`src/rtl/sdr_tx_pkg.sv`:
```
// ---------------------------------------------------------------------------
// sdr_tx_pkg
// Shared types and helpers for the SDR transmit path.
//   state_t     : serializer FSM states
//   T_BIT_ODD   : 1 = T-bit makes data+T hold an odd number of ones
//   PAR_MAX_W   : widest word the parity helper accepts (zero-extend narrower)
//   odd_parity  : T-bit for a data word; also used by the receive-side checker
// ---------------------------------------------------------------------------
package sdr_tx_pkg;

  typedef enum logic [1:0] {
    IDLE   = 2'd0,
    ARMED  = 2'd1,
    SHIFT  = 2'd2,
    PARITY = 2'd3
  } state_t;

  localparam logic T_BIT_ODD = 1'b1;
  localparam int   PAR_MAX_W = 32;

  // Zero padding does not change the XOR reduction, so callers simply
  // zero-extend their data word to PAR_MAX_W.
  function automatic logic odd_parity(input logic [PAR_MAX_W-1:0] data);
    return T_BIT_ODD ? ~(^data) : (^data);
  endfunction

endpackage

```
`src/rtl/sdr_tx_serializer.sv`:
```
// ---------------------------------------------------------------------------
// sdr_tx_serializer
// Serializes one data byte (MSB first) plus an optional odd-parity T-bit onto
// SDA for SDR write transfers. Bit timing comes from single-cycle SCL edge
// strobes; SDA only changes after a falling-edge strobe.
//
// Ports
//   i_sys_clk        system clock
//   i_rst_n          asynchronous active-low reset
//   i_ser_en         enable from frame FSM; dropping it aborts the frame
//   i_scl_pos_edge   one-cycle SCL rising-edge strobe
//   i_scl_neg_edge   one-cycle SCL falling-edge strobe
//   i_ser_data       byte to send
//   i_ser_valid      i_ser_data valid
//   o_ser_ready      byte accepted this cycle if i_ser_valid is high
//   o_sda            registered serial data
//   o_sda_oe         SDA output enable (0 = released)
//   o_ser_bit_count  bits completed in the current frame
//   o_ser_done       one-cycle pulse at frame completion
//
// state  | meaning
// IDLE   | SDA released, waiting for a byte
// ARMED  | byte captured, waiting for first SCL falling edge
// SHIFT  | driving data bits
// PARITY | driving the T-bit (last-bit state)
// ---------------------------------------------------------------------------
module sdr_tx_serializer
  import sdr_tx_pkg::*;
#(
  parameter int DATA_WIDTH = 8,
  parameter bit PARITY_EN  = 1'b1,
  parameter int CNT_WIDTH  = 5
) (
  input  logic                  i_sys_clk,
  input  logic                  i_rst_n,
  input  logic                  i_ser_en,
  input  logic                  i_scl_pos_edge,
  input  logic                  i_scl_neg_edge,
  input  logic [DATA_WIDTH-1:0] i_ser_data,
  input  logic                  i_ser_valid,
  output logic                  o_ser_ready,
  output logic                  o_sda,
  output logic                  o_sda_oe,
  output logic [CNT_WIDTH-1:0]  o_ser_bit_count,
  output logic                  o_ser_done
);

  localparam int IDX_W = (DATA_WIDTH > 1) ? $clog2(DATA_WIDTH) : 1;

  state_t                  state_q, state_d;
  logic [DATA_WIDTH-1:0]   shreg_q, shreg_d;
  logic                    par_q,   par_d;
  logic [IDX_W-1:0]        idx_q,   idx_d;
  logic [CNT_WIDTH-1:0]    cnt_q,   cnt_d;
  logic                    sda_q,   sda_d;
  logic                    oe_q,    oe_d;
  logic                    done_q,  done_d;
  logic                    alive_q;

  logic neg;
  logic pos;
  logic last_bit;
  logic ready;
  logic accept;
  logic frame_end;

  // Simultaneous strobes are illegal; the falling edge wins.
  assign neg = i_scl_neg_edge;
  assign pos = i_scl_pos_edge & ~i_scl_neg_edge;

  // Without a T-bit the last-bit slot is SHIFT once the LSB is on the wire.
  assign last_bit = PARITY_EN ? (state_q == PARITY)
                              : ((state_q == SHIFT) && (idx_q == '0));

  // alive_q keeps ready low while reset is asserted, independent of i_ser_en.
  assign ready  = alive_q & i_ser_en &
                  ((state_q == IDLE) | (last_bit & neg));
  assign accept = ready & i_ser_valid;

  always_comb begin
    state_d   = state_q;
    shreg_d   = shreg_q;
    par_d     = par_q;
    idx_d     = idx_q;
    cnt_d     = cnt_q;
    sda_d     = sda_q;
    oe_d      = oe_q;
    done_d    = 1'b0;
    frame_end = 1'b0;

    if ((state_q != IDLE) && !i_ser_en) begin
      // Abort: release the line, keep the count for the frame FSM to inspect.
      state_d = IDLE;
      sda_d   = 1'b1;
      oe_d    = 1'b0;
    end else begin
      case (state_q)
        IDLE: begin
          if (accept) begin
            shreg_d = i_ser_data;
            par_d   = odd_parity(PAR_MAX_W'(i_ser_data));
            cnt_d   = '0;
            state_d = ARMED;
          end
        end

        ARMED: begin
          if (neg) begin
            sda_d   = shreg_q[DATA_WIDTH-1];
            shreg_d = shreg_q << 1;
            idx_d   = IDX_W'(DATA_WIDTH - 1);
            oe_d    = 1'b1;
            state_d = SHIFT;
          end
        end

        SHIFT: begin
          if (pos) begin
            cnt_d = cnt_q + CNT_WIDTH'(1);
          end
          if (neg) begin
            if (idx_q != '0) begin
              sda_d   = shreg_q[DATA_WIDTH-1];
              shreg_d = shreg_q << 1;
              idx_d   = idx_q - IDX_W'(1);
            end else if (PARITY_EN) begin
              sda_d   = par_q;
              state_d = PARITY;
            end else begin
              frame_end = 1'b1;
            end
          end
        end

        PARITY: begin
          if (pos) begin
            cnt_d = cnt_q + CNT_WIDTH'(1);
          end
          if (neg) begin
            frame_end = 1'b1;
          end
        end

        default: begin
          state_d = IDLE;
          sda_d   = 1'b1;
          oe_d    = 1'b0;
        end
      endcase

      if (frame_end) begin
        done_d = 1'b1;
        if (accept) begin
          // Back-to-back: the new MSB goes out on the same falling edge,
          // so SDA is never released between frames.
          par_d   = odd_parity(PAR_MAX_W'(i_ser_data));
          sda_d   = i_ser_data[DATA_WIDTH-1];
          shreg_d = i_ser_data << 1;
          idx_d   = IDX_W'(DATA_WIDTH - 1);
          cnt_d   = '0;
          state_d = SHIFT;
        end else begin
          sda_d   = 1'b1;
          oe_d    = 1'b0;
          state_d = IDLE;
        end
      end
    end
  end

  always_ff @(posedge i_sys_clk or negedge i_rst_n) begin
    if (!i_rst_n) begin
      state_q <= IDLE;
      shreg_q <= '0;
      par_q   <= 1'b0;
      idx_q   <= '0;
      cnt_q   <= '0;
      sda_q   <= 1'b1;
      oe_q    <= 1'b0;
      done_q  <= 1'b0;
      alive_q <= 1'b0;
    end else begin
      state_q <= state_d;
      shreg_q <= shreg_d;
      par_q   <= par_d;
      idx_q   <= idx_d;
      cnt_q   <= cnt_d;
      sda_q   <= sda_d;
      oe_q    <= oe_d;
      done_q  <= done_d;
      alive_q <= 1'b1;
    end
  end

  assign o_ser_ready     = ready;
  assign o_sda           = sda_q;
  assign o_sda_oe        = oe_q;
  assign o_ser_bit_count = cnt_q;
  assign o_ser_done      = done_q;

endmodule

```
`config.mk`:
```
export PLATFORM = asap7
export DESIGN_NAME = sdr_tx_serializer
export DESIGN_NICKNAME = d
export VERILOG_FILES = /design/src/rtl/sdr_tx_pkg.sv /design/src/rtl/sdr_tx_serializer.sv
export SDC_FILE = /design/constraint.sdc
export NUM_CORES = 1
export LEC_CHECK = 0
export BUFFER_PORTS_ARGS = -buffer_cell BUFx2_ASAP7_75t_R
export CORE_MARGIN = 1
export CORE_UTILIZATION = 55
export CORNER = TC
export DETAILED_ROUTE_END_ITERATION = 12
export GPL_ROUTABILITY_DRIVEN = 1
export PLACE_DENSITY_LB_ADDON = 0.05
export SETUP_SLACK_MARGIN = 20.0
export SLEW_MARGIN = 30
export SYNTH_ARGS = -nofsm -noshare
export SYNTH_HDL_FRONTEND = slang
export SYNTH_SLANG_ARGS = --single-unit
export TNS_END_PERCENT = 100
```
`constraint.sdc`:
```
# times in ps, capacitances in fF
create_clock -name i_sys_clk -period 275 [get_ports i_sys_clk]
set_input_delay 55 -clock i_sys_clk [delete_from_list [all_inputs] [get_ports i_sys_clk]]
set_output_delay 55 -clock i_sys_clk [all_outputs]
set_load 10 [all_outputs]
```
; Yosys cells after proc, flatten, opt, wreduce, memory -nomap -nowiden
; Index checks and enable logic that the tools add are counted.
[op_classes]
n_reduce_logical = 11
mux = 47
n_eq_ne = 7
n_addsub = 2
bitwise_logic = 8
[op_table]
columns = cell, count
row1 = 2-to-1 mux 8 bit, 6
row2 = parity 32 bit, 1
row3 = one-hot mux 8 bit (3 select lines), 1
row4 = 2-to-1 mux 1 bit, 20
row5 = 2-to-1 mux 5 bit, 4
row6 = 2-to-1 mux 3 bit, 5
row7 = 2-to-1 mux 2 bit, 7
row8 = one-hot mux 5 bit (2 select lines), 1
row9 = "inequality test 4 x 2 -> 1 bit, second input constant", 2
row10 = one-hot mux 2 bit (3 select lines), 1
row11 = one-hot mux 3 bit (2 select lines), 1
row12 = "adder 5 x 1 -> 5 bit, second input constant", 1
row13 = bitwise AND 1 bit, 5
row14 = AND reduction 5 bit, 1
row15 = nonzero test 5 bit, 1
row16 = "== test 2 bit, second input constant", 2
row17 = "inequality test 4 x 3 -> 1 bit, second input constant", 1
row18 = "inequality test 4 bit, second input constant", 1
row19 = nonzero test 4 bit, 1
row20 = AND reduction 3 bit, 1
row21 = nonzero test 3 bit, 1
row22 = "subtractor 3 x 1 -> 3 bit, second input constant", 1
row23 = "== test 2 x 1 -> 1 bit, second input constant", 1
row24 = zero test 2 bit, 1
row25 = 7 further kinds, 8
[word_totals]
ff_bits = 23
wordCells = 84

; Depth between registers and ports, before layout
; Gate-level depths: netlist of the first run.
[logic_depth]
word_depth = 9
ltp_mapped = 7
mapped_depth_nobuf = 5

; Worst setup path after synthesis of the first run
; Ideal clock, no wire load.
[synth_path]
path_kind = input-to-output
from = input i_scl_neg_edge
to = output o_ser_ready
t_required_ps = 220.0
n_path_buf = 2
path_slack_ps = 4.4
t_arrival_ps = 215.6
path_stages = 5
cell_sequence = BUFx6f > INVx3 > OR3x1 > BUFx3 > AOI211x1
[synth_between]
elab_chain_cells = 3
[synth_rtl]
columns = item, line
row1 = from (decl), sdr_tx_serializer.sv:38  ; input logic i_scl_neg_edge,
row2 = bitwise AND 1 bit, sdr_tx_serializer.sv:77  ; ((state_q == IDLE) | (last_bit & neg));
row3 = bitwise OR 1 bit, sdr_tx_serializer.sv:77
row4 = bitwise AND 1 bit, sdr_tx_serializer.sv:76  ; assign ready = alive_q & i_ser_en &
row5 = to (decl), sdr_tx_serializer.sv:41  ; output logic o_ser_ready,
; Every way passes these cells.

; Worst setup path in the final report of the first run
[layout_path]
from = register state_q[1]
to = output o_ser_ready
[layout_between]
elab_chain_cells = 4
word_cells_on_any_way = 5
classes_between = 1 x eq/ne / 3 x bitwise / 1 x reduce/logical
[layout_rtl]
columns = item, line
row1 = from (decl), sdr_tx_serializer.sv:50  ; state_t state_q, state_d;
row2 = from (signal assigned), sdr_tx_serializer.sv:183  ; state_q <= state_d;
row3 = == test 2 bit, sdr_tx_serializer.sv:72  ; assign last_bit = PARITY_EN ? (state_q == PARITY)
row4 = bitwise AND 1 bit, sdr_tx_serializer.sv:77
row5 = bitwise OR 1 bit *, sdr_tx_serializer.sv:77
row6 = bitwise AND 1 bit *, sdr_tx_serializer.sv:76
; Every way passes the cells marked *; elsewhere a longest branch is shown, timed or not.

==> impl_metrics.sql, run 1 <==
INSERT INTO impl_metrics (metric_group, metric, value, unit) VALUES
('clock_network', 'cts_inserted_buffers', '3', ''),
('finish', 'seq_area', '8.72', 'um2'),
('min_path', 'worst_hold_check_path_type', 'in -> async', ''),
('power', 'post-layout-total-power', '555', 'uW'),
('detailed_routing', 'detailedRoute.firstPassIterationCount', '2', ''),
('critical_path', 'critical_path.endpoint_type', 'output port', ''),
('floorplan', 'fp.dieArea', '70.3', 'um2'),
('yosys', 'warnings_synthesis', '1', ''),
('finish', 'syn_to_final_growth', '31.7', '%'),
('finish', 'finish.utilization', '75.3', '%'),
('clock_network', 'cts.hold.buffers_added', '0', ''),
('critical_path', 'critPathMaxFanout', '3', ''),
('yosys', 'synth_area_per_cell', '0.134', 'um2'),
('timing', 'timing.final.hold_violations', '0', ''),
('yosys', 'seq_area_frac_synth', '38.9', '%'),
('floorplan', 'initial_core_util', '57.2', '%'),
('detailed_routing', 'detail-route-antenna-nets', '0', ''),
('detailed_routing', 'wire_per_inst', '1.74', 'um'),
('detailed_routing', 'vias', '1896', ''),
('finish', 'mostFrequentLayoutCells', 'INVx1_ASAP7_75t_R, TIEHIx1_ASAP7_75t_R, BUFx2_ASAP7_75t_R, DFFASRHQNx1_ASAP7_75t_R, BUFx3_ASAP7_75t_R', ''),
('grt', 'first_global_vias', '1823', ''),
('floorplan', 'fp.coreArea', '39.2', 'um2'),
('floorplan', 'io_pins', '23', ''),
('placement', 'gp_congestion', '0.533', ''),
('critical_path', 'worst_ep_required_time', '220', 'ps'),
('timing', 'achievable-frequency', '3600', 'MHz'),
('timing', 'rsz0062_at_grt', 'yes', ''),
('grt', 'grt_start_max_net_pins', '24', ''),
('timing', 'timing.setup.tns', '-3.14', 'ps'),
('clock_network', 'clockBufferDepth', '2', ''),
('critical_path', 'critical_path_data_arrival_time', '223', 'ps'),
('placement', 'place.detailed.hpwl', '366', 'um'),
('finish', 'post-route-cell-area', '29.6', 'um2'),
('finish', 'multi_input_area', '12.0', 'um2'),
('yosys', 'netlist.top_cell.by_area', 'DFFASRHQNx1_ASAP7_75t_R', ''),
('timing', 'final.setup.worst_slack', '-3.14', 'ps'),
('grt', 'grt.overflow.total', '0', ''),
('finish', 'layout-drive-gt1-share', '37.3', '%'),
('clock_network', 'cts_tree', 'built', ''),
('timing', 'min_period_over_period', '101', '%'),
('placement', 'placed_area', '27.3', 'um2'),
('finish', 'finalNetCount', '256', ''),
('status', 'run_status', 'complete, but fails checks', ''),
('detailed_routing', 'avgViaCountPerCell', '6.61', ''),
('detailed_routing', 'drt-total-wl', '499', 'um'),
('flow_run', 'cap_violations', '0', ''),
('yosys', 'synth.top_cells.by_area', 'DFFASRHQNx1_ASAP7_75t_R, AO21x1_ASAP7_75t_R, XNOR2x2_ASAP7_75t_R, AO32x1_ASAP7_75t_R, INVx1_ASAP7_75t_R', ''),
('timing', 'slew-limit-headroom', '68.0', '%'),
('power', 'total_leakage_power', '23.5', 'nW'),
('yosys', 'share_of_yosys_cell_area_claimed_by_the_top_area_cell_type', '38.9', '%'),
('detailed_routing', 'dr.first_iter.drc_count', '36', ''),
('timing', 'timing.clock.skew', '5.28', 'ps'),
('power', 'pwr_density_cell', '18800', 'nW/um2'),
('timing', 'maxSlewViolCount', '0', ''),
('timing', 'post-route-min-period', '278', 'ps'),
('power', 'vdd_ir_drop_max', '5010', 'uV'),
('floorplan', 'die_w', '8.39', 'um'),
('clock_network', 'clk_latency', '50', 'ps'),
('detailed_routing', 'post-route-drc-count', '0', ''),
('floorplan', 'fp-row-count', '23', ''),
('grt', 'grt.total_usage', '8.87', '%'),
('clock_network', 'clk_root_buffer_cell', 'BUFx2_ASAP7_75t_R', ''),
('floorplan', 'die-height', '8.39', 'um'),
('status', 'violations', 'negative setup slack', ''),
('finish', 'layout.cells.most_common', 'INVx1_ASAP7_75t_R', ''),
('finish', 'final_layout_fill_cell_count', '197', ''),
('clock_network', 'number_of_sinks_handled_by_clock_tree_synthesis', '23', ''),
('yosys', 'ys_seq_elements', '23', ''),
('yosys', 'netlist_area', '22.4', 'um2'),
('yosys', 'synth.distinct_cells', '34', ''),
('finish', 'insertedDiodeCount', '0', ''),
('placement', 'io_buffer_count', '22', ''),
('timing', 'setup_viol_count_final', '1', ''),
('yosys', 'netlist_instances', '168', ''),
('critical_path', 'critical_path_class', 'reg -> out', ''),
('grt', 'global_route_wire_length_before_repair', '789', 'um'),
('clock_network', 'h-tree-depth', '1', ''),
('critical_path', 'critical_path.startpoint_type', 'flip-flop', ''),
('timing', 'timing_worst_slew_pin_value', '103', 'ps'),
('clock_network', 'worst_setup_hold_path_clk_slew', '43', 'ps');
critical path: stages, from the launching register on:
cell and delay, ps:
DFFASRHQNx1_ASAP7_75t_R 79, OR3x2_ASAP7_75t_R 44, AOI211x1_ASAP7_75t_R 20, BUFx6f_ASAP7_75t_R 28
Yosys cell counts:
cell type,n
BUFx4f_ASAP7_75t_R,1
AOI221x1_ASAP7_75t_R,1
AO33x2_ASAP7_75t_R,1
AO32x1_ASAP7_75t_R,10
AND4x1_ASAP7_75t_R,5
BUFx3_ASAP7_75t_R,3
INVx1_ASAP7_75t_R,26
AO221x1_ASAP7_75t_R,5
AOI21x1_ASAP7_75t_R,3
AOI22x1_ASAP7_75t_R,2
NOR2x1_ASAP7_75t_R,2
OAI21x1_ASAP7_75t_R,1
BUFx2_ASAP7_75t_R,2
AND3x2_ASAP7_75t_R,1
NAND3x1_ASAP7_75t_R,1
AO21x1_ASAP7_75t_R,21
AND3x1_ASAP7_75t_R,5
XNOR2x2_ASAP7_75t_R,9
INVx2_ASAP7_75t_R,1
NAND2x1_ASAP7_75t_R,8
OR4x1_ASAP7_75t_R,2
AOI211x1_ASAP7_75t_R,1
OR3x2_ASAP7_75t_R,1
AND2x2_ASAP7_75t_R,6
OA21x2_ASAP7_75t_R,2
BUFx6f_ASAP7_75t_R,1
TIEHIx1_ASAP7_75t_R,1
OA211x2_ASAP7_75t_R,4
DFFASRHQNx1_ASAP7_75t_R,23
INVx3_ASAP7_75t_R,1
OR3x1_ASAP7_75t_R,13
OAI22x1_ASAP7_75t_R,1
OR5x1_ASAP7_75t_R,2
OR2x2_ASAP7_75t_R,2
cell families after synthesis:
kind of cell | count (synthesis) | synth area share (%)
other | 1 | 0.195
AOI/OAI and AO/OA | 52 | 26.0
xor gates and xnor gates | 9 | 6.43
buffers and inverters | 35 | 8.64
DFF | 23 | 38.9
and+or+nand+nor | 48 | 19.9
power breakdown:
group	internal, mW	leakage, nW	switching, mW	total, mW
Sequential	0.139	3.82	0.0224	0.161
Clock	0.0132	0.307	0.0320	0.0452
Combinational	0.167	19.3	0.182	0.349
final timing paths:
kind | startpoint | endpoint | slack [ps] | cells past startpoint
worst max-delay path | state_q[1]$_DFFE_PN0P_ | o_ser_ready | -3 | 3
worst min-delay path | i_rst_n | o_ser_done$_DFF_PN0_ | 11 | 1
worst max register to register | state_q[0]$_DFFE_PN0P_ | shreg_q[2]$_DFFE_PN0N_ | 4 | 6
worst min register to register | o_sda_oe$_DFF_PN0_ | o_sda_oe$_DFF_PN0_ | 56 | 1
max in group asynchronous | i_rst_n | o_sda$_DFFE_PN1P_ | 211 | 1
min in group i_sys_clk | i_ser_data[0] | shreg_q[0]$_DFFE_PN0N_ | 24 | 2
metrics by stage:
stage / setup WS, ps / instances / hold slack [ps]
after CTS: -2.71 / 283 / 11.5
after floorplan: 11.1 / 191 / 28.3
after global placement: 13.1 / 269 / 57.4
after detailed placement: 11.7 / 269 / 58.4
after global routing: -9.00 / 287 / 12.2
final: -3.14 / 287 / 11.1
registers in the layout, summed over array words and instances (netlist names):
signal,cells
alive_q,1
idx_q,3
o_sda,1
o_sda_oe,1
o_ser_bit_count,5
o_ser_done,1
par_q,1
shreg_q,8
state_q,2
repair_timing:
| action | 4_1_cts | 5_1_grt |
|---|---|---|
| setup buffers | 10 | 4 |
| setup endpoints to repair | 10 | 14 |
| pin swaps | 14 | 7 |
| resized for setup | 7 | 12 |
area by class of cell:
cell class                      count  share of cell area [%]
Clock buffer                        3                   0.740
Timing Repair Buffer               53                    16.4
Clock inverter                      1                   0.296
Multi-Input combinational cell    109                    40.6
Tie cell                           24                    3.55
Inverter                           28                    4.39
Sequential cell                    23                    29.5
Tap cell                           46                    4.54
routing by layer:
metal  routed length, um  track usage [%]
M4                    48             2.04
M7                     0                0
M2                   175             19.2
M3                   256             19.2
M6                     0                0
M5                    18             2.77
No activity file was read; power rests on OpenSTA's default activity.
==> inputs of run 2 (changes only) <==
CORE_ASPECT_RATIO = 1.1   (was default)
CORE_UTILIZATION = 28   (was 55)
==> impl_metrics.sql, run 2 (synthesis results as in run 1) <==
INSERT INTO impl_metrics (metric_group, metric, value, unit) VALUES
('critical_path', 'critical_path_class', 'reg -> out', ''),
('detailed_routing', 'wl_m3', '286', 'um'),
('detailed_routing', 'detailedRoute.firstPassIterationCount', '2', ''),
('critical_path', 'longest_individual_stage_delay_on_the_worst_path', '76', 'ps'),
('power', 'vdd_ir_drop_max', '3370', 'uV'),
('timing', 'timing_worst_slew_pin_value', '111', 'ps'),
('finish', 'registers.top_by_ff_count', 'shreg_q', ''),
('power', 'pwr_density_cell', '19200', 'nW/um2'),
('finish', 'final_layout_fill_cell_count', '394', ''),
('placement', 'placed_area', '28.1', 'um2'),
('flow_run', 'cap_violations', '0', ''),
('critical_path', 'critPathMaxFanout', '2', ''),
('grt', 'grt.overflow.total', '0', ''),
('floorplan', 'io_pins', '23', ''),
('placement', 'placement.setup.worst_slack', '9.62', 'ps'),
('placement', 'post-place-cells', '292', ''),
('min_path', 'worst_hold_check_path_type', 'in -> async', ''),
('detailed_routing', 'routedLengthm2', '222', 'um'),
('finish', 'layout-drive-gt1-share', '37.1', '%'),
('finish', 'mostFrequentLayoutCells', 'INVx1_ASAP7_75t_R, TIEHIx1_ASAP7_75t_R, BUFx3_ASAP7_75t_R, DFFASRHQNx1_ASAP7_75t_R, BUFx2_ASAP7_75t_R', ''),
('critical_path', 'critical_path.startpoint_type', 'flip-flop', ''),
('timing', 'achievable-frequency', '3560', 'MHz'),
('grt', 'busiest_layer_in_global_routing', 'M3', ''),
('grt', 'globalRoutem4Util', '1.25', '%'),
('timing', 'maxSlewViolCount', '0', ''),
('clock_network', 'cts_tree', 'built', ''),
('clock_network', 'h-tree-depth', '1', ''),
('grt', 'global_route_wire_length_before_repair', '896', 'um'),
('timing', 'setup_viol_count_final', '7', ''),
('clock_network', 'clockBufferDepth', '2', ''),
('placement', 'gp_congestion', '0.516', ''),
('detailed_routing', 'drt-total-wl', '564', 'um'),
('finish', 'seq_area', '8.72', 'um2'),
('power', 'total_leakage_power', '23.0', 'nW'),
('timing', 'timing.setup.tns', '-17.8', 'ps'),
('grt', 'first_global_vias', '1896', ''),
('status', 'run_status', 'complete, but fails checks', ''),
('detailed_routing', 'detail-route-antenna-nets', '0', ''),
('grt', 'grt_start_max_net_pins', '24', ''),
('placement', 'place.detailed.hpwl', '416', 'um'),
('detailed_routing', 'm4_wirelength', '37', 'um'),
('timing', 'rsz0062_at_grt', 'yes', ''),
('floorplan', 'die_w', '10.5', 'um'),
('finish', 'layout.cells.non_filler', '308', ''),
('floorplan', 'fp.dieArea', '120', 'um2'),
('critical_path', 'critical-path-slowest-cell', 'DFFASRHQNx1_ASAP7_75t_R', ''),
('status', 'violations', 'negative setup slack', ''),
('finish', 'multi_input_area', '12.0', 'um2'),
('timing', 'timing.final.hold_violations', '0', ''),
('critical_path', 'crit_chain', 'OR3x2, AOI211x1, BUFx6f', ''),
('critical_path', 'critical_path_data_arrival_time', '226', 'ps'),
('floorplan', 'initial_core_util', '28.8', '%'),
('grt', 'grt.total_usage', '5.89', '%'),
('detailed_routing', 'avgViaCountPerCell', '6.25', ''),
('critical_path', 'worst_ep_required_time', '220', 'ps'),
('detailed_routing', 'vias', '1924', ''),
('floorplan', 'fp-row-count', '34', ''),
('finish', 'post-route-cell-area', '30.2', 'um2'),
('detailed_routing', 'dr.first_iter.drc_count', '38', ''),
('critical_path', 'critPathBufInv', '1', ''),
('clock_network', 'worst_setup_hold_path_clk_slew', '45', 'ps'),
('floorplan', 'fp.coreArea', '77.8', 'um2'),
('detailed_routing', 'post-route-drc-count', '0', ''),
('finish', 'largest_register_ffs', '8', ''),
('grt', 'm3_track_utilization_from_global_routing', '12.9', '%'),
('finish', 'insertedDiodeCount', '0', ''),
('finish', 'finalNetCount', '255', ''),
('timing', 'post-route-min-period', '281', 'ps'),
('placement', 'io_buffer_count', '22', ''),
('clock_network', 'cts_inserted_buffers', '3', ''),
('critical_path', 'critical-path-top-delay-family', 'flip-flops', ''),
('timing', 'final.setup.worst_slack', '-5.61', 'ps'),
('clock_network', 'clk_root_buffer_cell', 'BUFx2_ASAP7_75t_R', ''),
('timing', 'timing.clock.skew', '6.33', 'ps'),
('timing', 'slew-limit-headroom', '65.4', '%'),
('grt', 'gr-usage-m2', '12.6', '%'),
('floorplan', 'die-height', '11.4', 'um'),
('finish', 'layout.cells.most_common', 'INVx1_ASAP7_75t_R', ''),
('clock_network', 'clk_latency', '52', 'ps'),
('finish', 'syn_to_final_growth', '34.4', '%'),
('clock_network', 'number_of_sinks_handled_by_clock_tree_synthesis', '23', ''),
('critical_path', 'critical_path.endpoint_type', 'output port', ''),
('timing', 'min_period_over_period', '102', '%'),
('detailed_routing', 'wire_per_inst', '1.83', 'um');
==> run 2: area by class of cell <==
cell class / instances / area share [%]
Timing Repair Buffer: 52 / 15.6
Multi-Input combinational cell: 109 / 39.7
Tie cell: 24 / 3.48
Sequential cell: 23 / 28.9
Inverter: 28 / 4.40
Tap cell: 68 / 6.58
Clock buffer: 4 / 1.40
==> run 2: timing repair <==
| item | CTS | global route |
|---|---|---|
| setup endpoints to repair | 12 | 18 |
| pin swaps | 16 | 2 |
| gates resized for setup | 14 | 2 |
| hold buffers | 0 | 0 |
| setup buffers | 12 | 0 |
==> run 2: layer usage <==
layer / vias up / part of all wire (%)
M1: 723 / -
M2: 1081 / 39
M3: 102 / 51
M4: 18 / 6.6
M5: 0 / 3.0
M6: 0 / 0
M7: - / 0
==> run 2: through the flow <==
| step | power (mW) | utilization [%] | hold slack, ps |
|---|---|---|---|
| 2_1_floorplan | 0.402 | - | 28.3 |
| 3_3_place_gp | 0.473 | 36.1 | 57.8 |
| 3_5_place_dp | 0.474 | 36.1 | 58.2 |
| 4_1_cts | 0.578 | 38.6 | 12.2 |
| 5_1_grt | 0.598 | 38.7 | 10.9 |
| 6_report | 0.578 | 38.7 | 11.3 |
==> run 2: path summary, 6_finish.rpt <==
check,cells past startpoint,to,slack [ps],from
max,3,o_ser_ready,-6,state_q[1]$_DFFE_PN0P_
min,1,o_sda_oe$_DFF_PN0_,11,i_rst_n
max reg2reg,7,shreg_q[1]$_DFFE_PN0N_,-3,state_q[1]$_DFFE_PN0P_
min reg2reg,1,o_sda_oe$_DFF_PN0_,55,o_sda_oe$_DFF_PN0_
max in group asynchronous,1,o_sda$_DFFE_PN1P_,210,i_rst_n
min in group i_sys_clk,2,shreg_q[0]$_DFFE_PN0N_,23,i_ser_data[0]
==> run 2: report_power, final <==
part           switching (mW)  internal (mW)
clock network          0.0329         0.0265
registers              0.0218          0.139
logic                   0.186          0.172
